This run uses the IHP SG13G2 PDK with a modified .lib file. The gates' delay, capacitance and power values were changed, so the results differ from those of the original IHP SG13G2. The other PDK files (.lef, .gds, wire RC) are unchanged.

==> src/rtl/mic1_io_pkg.sv <==
// Shared types and defaults for the MIC-1 push-button front end.
// The channel state enum is visible at the top level for debug and checkers.
package mic1_io_pkg;

   typedef enum logic [1:0] {
      REL        = 2'd0,
      PRESS_WAIT = 2'd1,
      HELD       = 2'd2,
      REL_WAIT   = 2'd3
   } btn_state_t;

   localparam int DEBOUNCE_MAX_DEF = 511;
   localparam int LONG_MAX_DEF     = 6000000;

   // Counter width able to hold 0..max_val; never narrower than one bit.
   function automatic int cnt_width(input int max_val);
      return (max_val < 1) ? 1 : $clog2(max_val + 1);
   endfunction

endpackage

==> src/rtl/btn_channel.sv <==
// One button channel: two-flop synchroniser, debounce FSM with its counter,
// registered press/release strobes and a one-shot long-press strobe.
module btn_channel
   import mic1_io_pkg::*;
#(
   parameter int DEBOUNCE_MAX = DEBOUNCE_MAX_DEF,
   parameter int LONG_MAX     = LONG_MAX_DEF
) (
   input  logic       clk_i,
   input  logic       reset_i,
   input  logic       pin_i,
   output logic       level_o,
   output logic       press_o,
   output logic       release_o,
   output logic       long_o,
   output btn_state_t state_o
);

   localparam int DW = cnt_width(DEBOUNCE_MAX);
   localparam int HW = cnt_width(LONG_MAX);

   logic          s0_q;
   logic          s1_q;
   btn_state_t    state_q, state_d;
   logic [DW-1:0] dcnt_q, dcnt_d;
   logic [HW-1:0] hcnt_q, hcnt_d;
   logic          press_q, press_d;
   logic          release_q, release_d;
   logic          long_q, long_d;

   always_ff @(posedge clk_i) begin
      if (reset_i) begin
         s0_q      <= 1'b0;
         s1_q      <= 1'b0;
         state_q   <= REL;
         dcnt_q    <= '0;
         hcnt_q    <= '0;
         press_q   <= 1'b0;
         release_q <= 1'b0;
         long_q    <= 1'b0;
      end else begin
         s0_q      <= pin_i;
         s1_q      <= s0_q;
         state_q   <= state_d;
         dcnt_q    <= dcnt_d;
         hcnt_q    <= hcnt_d;
         press_q   <= press_d;
         release_q <= release_d;
         long_q    <= long_d;
      end
   end

   // dcnt counts consecutive cycles on which s1 disagrees with the debounced level.
   always_comb begin
      state_d   = state_q;
      dcnt_d    = '0;
      press_d   = 1'b0;
      release_d = 1'b0;
      case (state_q)
         REL: begin
            if (s1_q) begin
               state_d = PRESS_WAIT;
               dcnt_d  = DW'(1);
            end
         end
         PRESS_WAIT: begin
            if (!s1_q) begin
               state_d = REL;
            end else if (dcnt_q == DW'(DEBOUNCE_MAX)) begin
               state_d = HELD;
               press_d = 1'b1;
            end else begin
               dcnt_d = dcnt_q + DW'(1);
            end
         end
         HELD: begin
            if (!s1_q) begin
               state_d = REL_WAIT;
               dcnt_d  = DW'(1);
            end
         end
         REL_WAIT: begin
            if (s1_q) begin
               state_d = HELD;
            end else if (dcnt_q == DW'(DEBOUNCE_MAX)) begin
               state_d   = REL;
               release_d = 1'b1;
            end else begin
               dcnt_d = dcnt_q + DW'(1);
            end
         end
         default: state_d = REL;
      endcase
   end

   // hcnt saturates at LONG_MAX so the strobe fires only on the way up.
   always_comb begin
      hcnt_d = '0;
      long_d = 1'b0;
      if (state_q == HELD || state_q == REL_WAIT) begin
         hcnt_d = hcnt_q;
         if (hcnt_q != HW'(LONG_MAX)) begin
            hcnt_d = hcnt_q + HW'(1);
         end
         long_d = (hcnt_q == HW'(LONG_MAX - 1));
      end
   end

   assign level_o   = (state_q == HELD) || (state_q == REL_WAIT);
   assign press_o   = press_q;
   assign release_o = release_q;
   assign long_o    = long_q;
   assign state_o   = state_q;

endmodule

==> src/rtl/button_conditioner.sv <==
// Push-button front end for the MIC-1 run/step/stop control: NUM_BTN
// independent debounced channels with press, release and long-press strobes.
module button_conditioner
   import mic1_io_pkg::*;
#(
   parameter int NUM_BTN      = 3,
   parameter int DEBOUNCE_MAX = DEBOUNCE_MAX_DEF,
   parameter int LONG_MAX     = LONG_MAX_DEF,
   parameter bit ACTIVE_LOW   = 1'b0
) (
   input  logic                     clk_i,
   input  logic                     reset_i,
   input  logic       [NUM_BTN-1:0] btn_raw_i,
   output logic       [NUM_BTN-1:0] level_o,
   output logic       [NUM_BTN-1:0] press_o,
   output logic       [NUM_BTN-1:0] release_o,
   output logic       [NUM_BTN-1:0] long_o,
   output btn_state_t [NUM_BTN-1:0] dbg_state_o
);

   if (DEBOUNCE_MAX < 1) begin : g_bad_debounce
      $error("button_conditioner: DEBOUNCE_MAX must be >= 1");
   end
   if (LONG_MAX < 1) begin : g_bad_long
      $error("button_conditioner: LONG_MAX must be >= 1");
   end

   // Pressed is always 1 from here on, whatever the board wiring.
   logic [NUM_BTN-1:0] pin_pressed;
   assign pin_pressed = ACTIVE_LOW ? ~btn_raw_i : btn_raw_i;

   for (genvar i = 0; i < NUM_BTN; i++) begin : g_chan
      btn_channel #(
         .DEBOUNCE_MAX(DEBOUNCE_MAX),
         .LONG_MAX    (LONG_MAX)
      ) u_chan (
         .clk_i    (clk_i),
         .reset_i  (reset_i),
         .pin_i    (pin_pressed[i]),
         .level_o  (level_o[i]),
         .press_o  (press_o[i]),
         .release_o(release_o[i]),
         .long_o   (long_o[i]),
         .state_o  (dbg_state_o[i])
      );
   end

endmodule

==> config.mk <==
export PLATFORM = ihp-sg13g2
export DESIGN_NAME = button_conditioner
export DESIGN_NICKNAME = d
export VERILOG_FILES = /design/src/rtl/mic1_io_pkg.sv /design/src/rtl/btn_channel.sv /design/src/rtl/button_conditioner.sv
export SDC_FILE = /design/constraint.sdc
export NUM_CORES = 1
export LEC_CHECK = 0
export ABC_CLOCK_PERIOD_IN_PS = 1300
export BUFFER_PORTS_ARGS = -buffer_cell sg13g2_buf_4
export CAP_MARGIN = 15
export CORE_MARGIN = 35
export CORE_UTILIZATION = 45
export DETAILED_ROUTE_END_ITERATION = 16
export LIB_FILES = /design/modified/sg13g2_stdcell_typ_1p20V_25C.lib
export PLACE_DENSITY = 0.73
export SLEW_MARGIN = 15
export SYNTH_ARGS = -nofsm -noshare
export SYNTH_HDL_FRONTEND = slang
export SYNTH_SLANG_ARGS = --single-unit
export TNS_END_PERCENT = 5
==> constraint.sdc <==
create_clock -name clk_i -period 1.3 [get_ports clk_i]
set_input_delay 0.26 -clock clk_i [delete_from_list [all_inputs] [get_ports clk_i]]
set_output_delay 0.26 -clock clk_i [all_outputs]
set_load 0.005 [all_outputs]
==> ihp-sg13g2_excerpts/config.mk <==
# Some lines of ihp-sg13g2/config.mk
# The design's config.mk overrides what is set with ?=.
export DONT_USE_CELLS += \
sg13g2_lgcp_1 \
sg13g2_sighold \
sg13g2_slgcp_1 \
sg13g2_dfrbp_2
export CORE_MARGIN ?= 17.5
export PLACE_DENSITY ?= 0.65
export MIN_ROUTING_LAYER    ?= Metal2
export MAX_ROUTING_LAYER    ?= Metal5
==> ihp-sg13g2_excerpts/tech.lef <==
# Some lines of ihp-sg13g2/lef/sg13g2_tech.lef
LAYER Metal1
  TYPE ROUTING ;
  DIRECTION HORIZONTAL ;
  PITCH 0.42 ;
  WIDTH 0.16 ;
END Metal1
LAYER Metal2
  TYPE ROUTING ;
  DIRECTION VERTICAL ;
  PITCH 0.48 ;
  WIDTH 0.20 ;
END Metal2
LAYER Metal3
  TYPE ROUTING ;
  DIRECTION HORIZONTAL ;
  PITCH 0.42 ;
  WIDTH 0.20 ;
END Metal3
LAYER Metal4
  TYPE ROUTING ;
  DIRECTION VERTICAL ;
  PITCH 0.48 ;
  WIDTH 0.20 ;
END Metal4
LAYER Metal5
  TYPE ROUTING ;
  DIRECTION HORIZONTAL ;
  PITCH 0.42 ;
  WIDTH 0.20 ;
END Metal5
# Some lines of ihp-sg13g2/lef/sg13g2_stdcell.lef
SITE CoreSite
  CLASS CORE ;
  SIZE 0.48 BY 3.78 ;
END CoreSite
==> ihp-sg13g2_excerpts/setRC.tcl <==
# Some lines of ihp-sg13g2/setRC.tcl
# Resistance in kohm and capacitance in pF, per um of wire. Final timing uses extracted values instead.
set_layer_rc -layer Metal2 -resistance 2.53519E-03 -capacitance 1.69121E-04
set_layer_rc -layer Metal3 -resistance 1.54329E-03 -capacitance 1.82832E-04
set_layer_rc -layer Metal4 -resistance 6.31424E-04 -capacitance 1.66454E-04
set_layer_rc -layer Metal5 -resistance 6.84051E-04 -capacitance 8.57431E-05
set_wire_rc -signal -resistance 2.07259E-03 -capacitance 1.73072E-04
set_wire_rc -clock -resistance 2.48603E-03 -capacitance 1.44812E-04
==> ihp-sg13g2_excerpts/modified/cells.lib <==
/* modified .lib (not the original values) */
/* Excerpt of the modified library that the flow read. It holds, for a selection of cell families,
   the type with the most total area after synthesis. It also covers part of the worst setup path
   after layout. Some of that path's arcs have their delay table, with only the index points near
   the path's slews and loads. Further tables are examples, with their first few index points only.
   Everything else is left out. */
/* /design/modified/sg13g2_stdcell_typ_1p20V_25C.lib (modified) */
library (sg13g2_stdcell_typ_1p20V_25C) {
  delay_model : table_lookup;
  capacitive_load_unit (1,pf);
  leakage_power_unit : "1pW";
  time_unit : "1ns";
  voltage_unit : "1V";
  input_threshold_pct_fall : 50;
  input_threshold_pct_rise : 50;
  nom_voltage : 1.2;
  output_threshold_pct_fall : 50;
  output_threshold_pct_rise : 50;
  slew_lower_threshold_pct_fall : 20;
  slew_lower_threshold_pct_rise : 20;
  slew_upper_threshold_pct_fall : 80;
  slew_upper_threshold_pct_rise : 80;
  power_lut_template (POWER_7x7ds1) {
    variable_1 : input_transition_time;
    variable_2 : total_output_net_capacitance;
  }
  lu_table_template (TIMING_DELAY_7x7ds1) {
    variable_1 : input_net_transition;
    variable_2 : total_output_net_capacitance;
  }
  power_lut_template (passive_POWER_7x1ds1) {
    variable_1 : input_transition_time;
  }
  cell (sg13g2_a21oi_1) {
    area : 9.072;
    cell_leakage_power : 115.622;
    pin (Y) {
      direction : "output";
      function : "!((A1*A2)+B1)";
      timing () {
        related_pin : "A1";
        timing_sense : negative_unate;
        timing_type : combinational;
        cell_rise (TIMING_DELAY_7x7ds1) {
          index_1 ("0.0186, 0.0966, 0.174");
          index_2 ("0.001, 0.0234");
          values ( \
            "0.0337753, 0.128666", \
            "0.0523064, 0.152037", \
            "0.0624504, 0.171685" \
          );
        }
      }
    }
    pin (A1) {
      direction : "input";
      capacitance : 0.00265225;
    }
    pin (A2) {
      direction : "input";
      capacitance : 0.00268355;
    }
    pin (B1) {
      direction : "input";
      capacitance : 0.0025329;
    }
  }
  cell (sg13g2_and4_1) {
    area : 14.5152;
    cell_leakage_power : 203.558;
    pin (X) {
      direction : "output";
      function : "(A*B*C*D)";
      timing () {
        related_pin : "A";
        timing_sense : positive_unate;
        timing_type : combinational;
        cell_rise (TIMING_DELAY_7x7ds1) {
          index_1 ("0.0186, 0.0966");
          index_2 ("0.001, 0.0234");
          values ( \
            "0.0682698, 0.11799", \
            "0.086316, 0.136448" \
          );
        }
      }
    }
    pin (A) {
      direction : "input";
      capacitance : 0.0020143;
    }
    pin (B) {
      direction : "input";
      capacitance : 0.00212142;
    }
    pin (C) {
      direction : "input";
      capacitance : 0.00211751;
    }
    pin (D) {
      direction : "input";
      capacitance : 0.00212428;
    }
  }
  cell (sg13g2_buf_1) {
    area : 7.2576;
    cell_leakage_power : 152.237;
    pin (X) {
      direction : "output";
      function : "A";
    }
    pin (A) {
      direction : "input";
      capacitance : 0.0028066;
    }
  }
  cell (sg13g2_buf_4) {
    area : 14.5152;
    pin (X) {
      direction : "output";
      function : "A";
      timing () {
        related_pin : "A";
        timing_sense : positive_unate;
        timing_type : combinational;
        cell_rise (TIMING_DELAY_7x7ds1) {
          index_1 ("0.174, 0.3294");
          index_2 ("0.001, 0.0936, 0.156");
          values ( \
            "0.161959, 0.252321, 0.302052", \
            "0.212058, 0.308538, 0.35701" \
          );
        }
      }
    }
    pin (A) {
      direction : "input";
      capacitance : 0.00459067;
    }
  }
  cell (sg13g2_dfrbpq_1) {
    area : 48.9888;
    cell_leakage_power : 678.986;
    pin (Q) {
      direction : "output";
      function : "IQ";
      timing () {
        related_pin : "CLK";
        timing_sense : non_unate;
        timing_type : rising_edge;
        cell_rise (TIMING_DELAY_7x7ds1) {
          index_1 ("0.0186, 0.0966");
          index_2 ("0.039, 0.0648, 0.108");
          values ( \
            "0.28871, 0.367049, 0.49735", \
            "0.330416, 0.408364, 0.538751" \
          );
        }
      }
    }
    pin (CLK) {
      direction : "input";
      capacitance : 0.00268659;
      internal_power () {
        rise_power (passive_POWER_7x1ds1) {
          index_1 ("0.0186, 0.0966, 0.174");
          values ( \
            "0.017233, 0.0166304, 0.0166716" \
          );
        }
      }
    }
    pin (D) {
      direction : "input";
      capacitance : 0.00137703;
    }
    pin (RESET_B) {
      direction : "input";
      capacitance : 0.00493406;
    }
    ff (IQ,IQN) {
      clear : "RESET_B'";
      clocked_on : "CLK";
      next_state : "D";
    }
  }
  cell (sg13g2_inv_1) {
    area : 5.4432;
    cell_leakage_power : 75.6038;
    pin (Y) {
      direction : "output";
      function : "!(A)";
      timing () {
        related_pin : "A";
        timing_sense : negative_unate;
        timing_type : combinational;
        cell_rise (TIMING_DELAY_7x7ds1) {
          index_1 ("0.0186, 0.0966");
          index_2 ("0.001, 0.0234");
          values ( \
            "0.0152179, 0.0628237", \
            "0.0294767, 0.0942605" \
          );
        }
      }
    }
    pin (A) {
      direction : "input";
      capacitance : 0.00249468;
    }
  }
  cell (sg13g2_mux2_1) {
    area : 18.144;
    cell_leakage_power : 298.07;
    pin (X) {
      direction : "output";
      function : "(!S*A0)+(S*A1)";
      timing () {
        related_pin : "A0";
        timing_sense : positive_unate;
        timing_type : combinational;
        cell_rise (TIMING_DELAY_7x7ds1) {
          index_1 ("0.0186, 0.0966, 0.174");
          index_2 ("0.001, 0.0234");
          values ( \
            "0.0567666, 0.107509", \
            "0.0822841, 0.133266", \
            "0.0996486, 0.151272" \
          );
        }
      }
    }
    pin (A0) {
      direction : "input";
      capacitance : 0.00300299;
    }
    pin (A1) {
      direction : "input";
      capacitance : 0.00311538;
    }
    pin (S) {
      direction : "input";
      capacitance : 0.00545433;
    }
  }
  cell (sg13g2_nand3_1) {
    area : 9.072;
    cell_leakage_power : 92.4159;
    pin (Y) {
      direction : "output";
      function : "!(A*B*C)";
      timing () {
        related_pin : "A";
        timing_sense : negative_unate;
        timing_type : combinational;
        cell_rise (TIMING_DELAY_7x7ds1) {
          index_1 ("0.0186, 0.0966, 0.174");
          index_2 ("0.001, 0.0234, 0.039");
          values ( \
            "0.0176768, 0.0616772, 0.0915119", \
            "0.034013, 0.0913339, 0.122128", \
            "0.0421193, 0.114901, 0.149244" \
          );
        }
      }
    }
    pin (A) {
      direction : "input";
      capacitance : 0.00354212;
    }
    pin (B) {
      direction : "input";
      capacitance : 0.00370167;
    }
    pin (C) {
      direction : "input";
      capacitance : 0.00366438;
    }
  }
  cell (sg13g2_nor2_1) {
    area : 7.2576;
    cell_leakage_power : 61.3634;
    pin (Y) {
      direction : "output";
      function : "!(A+B)";
      timing () {
        related_pin : "A";
        timing_sense : negative_unate;
        timing_type : combinational;
        cell_rise (TIMING_DELAY_7x7ds1) {
          index_1 ("0.0186, 0.0966");
          index_2 ("0.001, 0.0234, 0.039");
          values ( \
            "0.0352362, 0.14525, 0.220665", \
            "0.0551129, 0.171394, 0.247062" \
          );
        }
      }
      internal_power () {
        related_pin : "B";
        rise_power (POWER_7x7ds1) {
          index_1 ("0.0186, 0.0966, 0.174");
          index_2 ("0.001, 0.0234, 0.039");
          values ( \
            "0.00324202, 0.0038484, 0.00385204", \
            "0.00312094, 0.00348078, 0.00353233", \
            "0.00334459, 0.00344867, 0.00347631" \
          );
        }
      }
    }
    pin (A) {
      direction : "input";
      capacitance : 0.00316231;
    }
    pin (B) {
      direction : "input";
      capacitance : 0.00303582;
    }
  }
  cell (sg13g2_o21ai_1) {
    area : 9.072;
    cell_leakage_power : 151.968;
    pin (Y) {
      direction : "output";
      function : "!((A1+A2)*B1)";
      timing () {
        related_pin : "A1";
        timing_sense : negative_unate;
        timing_type : combinational;
        cell_rise (TIMING_DELAY_7x7ds1) {
          index_1 ("0.0186, 0.0966");
          index_2 ("0.001, 0.0234");
          values ( \
            "0.0695152, 0.232572", \
            "0.0991622, 0.266273" \
          );
        }
      }
    }
    pin (A1) {
      direction : "input";
      capacitance : 0.00306811;
    }
    pin (A2) {
      direction : "input";
      capacitance : 0.00303995;
    }
    pin (B1) {
      direction : "input";
      capacitance : 0.00292076;
    }
  }
  cell (sg13g2_or3_1) {
    area : 12.7008;
    cell_leakage_power : 136.554;
    pin (X) {
      direction : "output";
      function : "(A+B+C)";
      timing () {
        related_pin : "A";
        timing_sense : positive_unate;
        timing_type : combinational;
        cell_rise (TIMING_DELAY_7x7ds1) {
          index_1 ("0.0186, 0.0966, 0.174");
          index_2 ("0.001, 0.0234");
          values ( \
            "0.0697209, 0.142773", \
            "0.113877, 0.187355", \
            "0.143898, 0.218555" \
          );
        }
      }
    }
    pin (A) {
      direction : "input";
      capacitance : 0.00262017;
    }
    pin (B) {
      direction : "input";
      capacitance : 0.00255291;
    }
    pin (C) {
      direction : "input";
      capacitance : 0.00242711;
    }
  }
  cell (sg13g2_tiehi) {
    area : 7.2576;
    cell_leakage_power : 72.002;
    pin (L_HI) {
      direction : "output";
      function : "1";
    }
  }
  cell (sg13g2_xnor2_1) {
    area : 14.5152;
    cell_leakage_power : 296.046;
    pin (Y) {
      direction : "output";
      function : "!(A^B)";
      timing () {
        related_pin : "A";
        timing_sense : non_unate;
        timing_type : combinational;
        cell_rise (TIMING_DELAY_7x7ds1) {
          index_1 ("0.0186, 0.0966");
          index_2 ("0.001, 0.0234");
          values ( \
            "0.0484125, 0.165909", \
            "0.0729246, 0.194539" \
          );
        }
      }
      internal_power () {
        related_pin : "B";
        rise_power (POWER_7x7ds1) {
          index_1 ("0.0186, 0.0966, 0.174");
          index_2 ("0.001, 0.0234, 0.039");
          values ( \
            "0.0148752, 0.0148134, 0.0144759", \
            "0.0142447, 0.0145395, 0.0144678", \
            "0.0142551, 0.0145655, 0.0144627" \
          );
        }
      }
    }
    pin (A) {
      direction : "input";
      capacitance : 0.00657749;
    }
    pin (B) {
      direction : "input";
      capacitance : 0.00595332;
    }
  }
}
# results with the modified .lib
; Use of the excerpt's cells after synthesis
[synth_cells_by_type]
columns = lib_cell, n, area_um2
row1 = dfrbpq_1, 117, 5731.7
row2 = nor2_1, 79, 573.4
row3 = xnor2_1, 33, 479.0
row4 = and4_1, 24, 348.4
row5 = nand3_1, 34, 308.4
row6 = buf_1, 34, 246.8
row7 = a21oi_1, 27, 244.9
row8 = or3_1, 13, 165.1
row9 = o21ai_1, 17, 154.2
row10 = mux2_1, 8, 145.2
row11 = inv_1, 18, 98.0
row12 = buf_4, 4, 58.1
row13 = tiehi, 1, 7.3
row14 = other types (16), 193, 2106.5
row15 = total, 602, 10666.9

; Slew, load and delay along the final worst setup path
; Extracted parasitics: loads include the wires, and delays are computed at the effective capacitance, not at the whole load.
[layout_launch]
kind = register -> output
launch_clock_arrival_ns = 0.4595
[layout_arcs]
columns = lib_cell, arc, edge_in_out, input_wire_delay_ns, input_slew_ns, load_cap_pF, cell_delay_ns
row1 = dfrbpq_1, CLK -> Q, rise -> rise, 0.0000, 0.0248, 0.0410, 0.2979
row2 = buf_4, A -> X, rise -> rise, 0.0007, 0.1868, 0.0094, 0.1743
[layout_path_end]
arrival_ns = 0.9326
t_required_ns = 1.0400
slack_ns = 0.1074

# results with the modified .lib
==> impl_metrics.tcl <==
set metrics [dict create \
    ys_types 29 \
    synthXorXnorAreaFrac 0.0898 \
    worstSetupPathType "reg -> out" \
    maxSlewHeadroom 0.904 \
    worst-path-buf-inv 1 \
    syn-instance-count 602 \
    grt_pass1_vias 4404 \
    synth-compound-area-share 0.0410 \
    start_kind "flip-flop" \
    synth-simple-area-share 0.261 \
    synth_area_leaders "dfrbpq_1 54%, nor2_1 5.4%, xnor2_1 4.5%" \
    start_util 0.471 \
    violations "fanout limit" \
    syn_area_mm2 0.0107 \
    p_clk_frac 0.481 \
    dp_hpwl_mm 11.3 \
    setup_tns_ns 0 \
    cp_cell_sequence "buf_4" \
    grt_pass1_wl_mm 26.4 \
    gp_congestion 0.488 \
    portBuffers 22 \
    antenna_found_initial 0 \
    wl_metal2_mm 8.97 \
    synth.most_common_cell "dfrbpq_1" \
    antenna_left 0 \
    skew_ns 0.0287 \
    path_max_fanout 6 \
    place_ws_ns 0.258 \
    top_layer "Metal4" \
    dieArea_mm2 0.0502 \
    fin_area_mm2 0.0131 \
    wl_per_cell_um 20.4 \
    synth_top_area_frac 0.537 \
    overflow 0 \
    clockBufferDepth 3 \
    num_rows 39 \
    syn_avg_cell_area_um2 17.7 \
    status "complete, but fails checks" \
    rsz0062_at_grt "no" \
    viasPerCell 5.68 \
    via_count 4374 \
    n_antenna_cell 0 \
    cts_htree_levels 5 \
    die_x_um 224 \
    io_pins 23 \
    grt_usage 0.0426 \
    power_frac_seq 0.513 \
    clk_latency_ns 0.48 \
    crit_arrival_ns 0.93 \
    hold_viol_final 0 \
    cts_tree "done" \
    numCtsBuffers 49 \
    grt_max_degree 17 \
    synth_area_leader_cell "dfrbpq_1" \
    drtIter0Drc 182 \
    setup_viol 0 \
    cts-root-buf "buf_8" \
    drv_fanout 1 \
    internal-power_mw 13.3 \
    fin_ws_ns 0.107 \
    ys_ff_latch 117 \
    timing.final.crit_share 0.917 \
    n_tap_cell 0 \
    placed_area_mm2 0.0115 \
    power.share.combinational 0.006 \
    ir_drop_mv 17.4 \
    crit_required_ns 1.04 \
    cellLeakagePower_nw 856 \
    cts_sinks 117 \
    critical_path.top_delay_family "flip-flops" \
    drtPass1Iterations 4 \
    wl_metal4_um 275 \
    synth_flop_cell "dfrbpq_1" \
    clkTransAtPathRegs_ns 0.03 \
    nets 766 \
    synth_common_cells "117 x dfrbpq_1, 79 x nor2_1, 34 x buf_1, 34 x nand3_1" \
    fin_util 0.579 \
    synthToLayoutAreaGrowth_pct 22.9 \
    design.core.area_mm2 0.0226 \
    metal3_length_mm 6.50 \
    swShare 0.107 \
    post-route-min-period_ns 1.19 \
    synth_comb_area_leader "simple AND/OR/NAND/NOR gates" \
    powerDensity_mw_per_mm2 1140 \
    maxCapViolations 0 \
    fp.dieH_um 224 \
    drc 0 \
    cts_setup_buffers 0 \
    critPathMaxStageDelay_ns 0.30 \
    max_freq_ghz 0.838 \
    muxShareOfSynthArea 0.0136 \
    synth_warnings 1 \
    total_power_mw 14.9 \
    yosysSeqAreaShare 0.537 \
    drive_gt1_frac 0.0961 \
    hp-class "reg -> reg" \
    end_kind "output port" \
    power_switching_mw 1.59 \
    report.final.slew_viol_count 0 \
    cp_slowest_cell "dfrbpq_1" \
    drt-total-wl_mm 15.7 \
    worst-slew-pin-transition_ns 0.242 \
]
[cells in the final DEF (no fill, tap or decap), types with 14 or more instances in the layout]
| cell | instances |
|---|---|
| nand3_1 | 34 |
| xnor2_1 | 33 |
| nand2_1 | 31 |
| tiehi | 117 |
| a21oi_1 | 27 |
| dfrbpq_1 | 116 |
| nand4_1 | 26 |
| nor4_1 | 16 |
| and4_1 | 24 |
| buf_4 | 22 |
| nor3_1 | 14 |
| and2_1 | 21 |
| buf_8 | 33 |
| buf_1 | 29 |
| o21ai_1 | 17 |
| inv_1 | 18 |
| xor2_1 | 33 |
| buf_16 | 16 |
| nor2_1 | 79 |
[worst paths after layout]
path / slack [ns] / depth (start not counted) / from / to
worst min-delay path: 0.24 / 1 / g_chan[1].u_chan.s0_q / g_chan[1].u_chan.s1_q
worst max-delay path: 0.11 / 1 / g_chan[0].u_chan.state_o[1] / level_o[0]
worst max register to register: 0.24 / 5 / g_chan[0].u_chan.hcnt_q[4] / g_chan[0].u_chan.hcnt_q[20]
worst min register to register: 0.24 / 1 / g_chan[1].u_chan.s0_q / g_chan[1].u_chan.s1_q
[metal layers]
layer | up-vias | track usage
Metal4 | 0 | 0
Metal5 | - | 0
Metal1 | 2351 | -
Metal2 | 1966 | 0.112
Metal3 | 57 | 0.0636
[power groups by stage]
stage / Combinational, mW / Sequential (mW) / Clock, mW
after CTS: 0.0859 / 7.63 / 7.22
after detailed placement: 0.0746 / 7.70 / 0
after floorplan: 0.0554 / 7.70 / 0
final: 0.0919 / 7.63 / 7.16
after global placement: 0.0739 / 7.70 / 0
after global routing: 0.104 / 7.63 / 7.45
[sequential cells by signal (all words and copies together) (netlist names)]
name and cells:
g_chan.u_chan.dcnt_q 27, g_chan.u_chan.hcnt_q 69, g_chan.u_chan.long_o 3, g_chan.u_chan.press_o 3, g_chan.u_chan.release_o 3, g_chan.u_chan.s0_q 3
g_chan.u_chan.s1_q 3, g_chan.u_chan.state_o 6
[final cells by class]
class / count / area, um2
fillers: 1125 / 9530
multi-input cells: 413 / 4320
clock buffers: 60 / 1580
repair buffers: 45 / 524
inverters: 18 / 98.0
tie cells: 117 / 849
flip-flops and latches: 117 / 5730
[cell families (layout without fill, tap and decap cells)]
logic type | count (synthesis) | count (layout)
compound gates | 47 | 47
buf+inv | 71 | 123
xor+xnor | 66 | 66
other cells | 1 | 117
simple gates | 292 | 292
mux | 8 | 8
flops | 117 | 117
[repair_timing]
item                                   in CTS  in global routing
setup endpoints to repair                   0                  2
endpoints found under the hold margin       6                  0
hold buffers                                4                  0
resized for setup                           0                  1
[metrics by stage]
stage / std cells / hold slack, ns
2_1_floorplan: 718 / 0.253
3_3_place_gp: 706 / 0.258
3_5_place_dp: 706 / 0.263
4_1_cts: 770 / 0.260
5_1_grt: 770 / 0.180
6_report: 770 / 0.243
(Power assumes the default switching activity.)
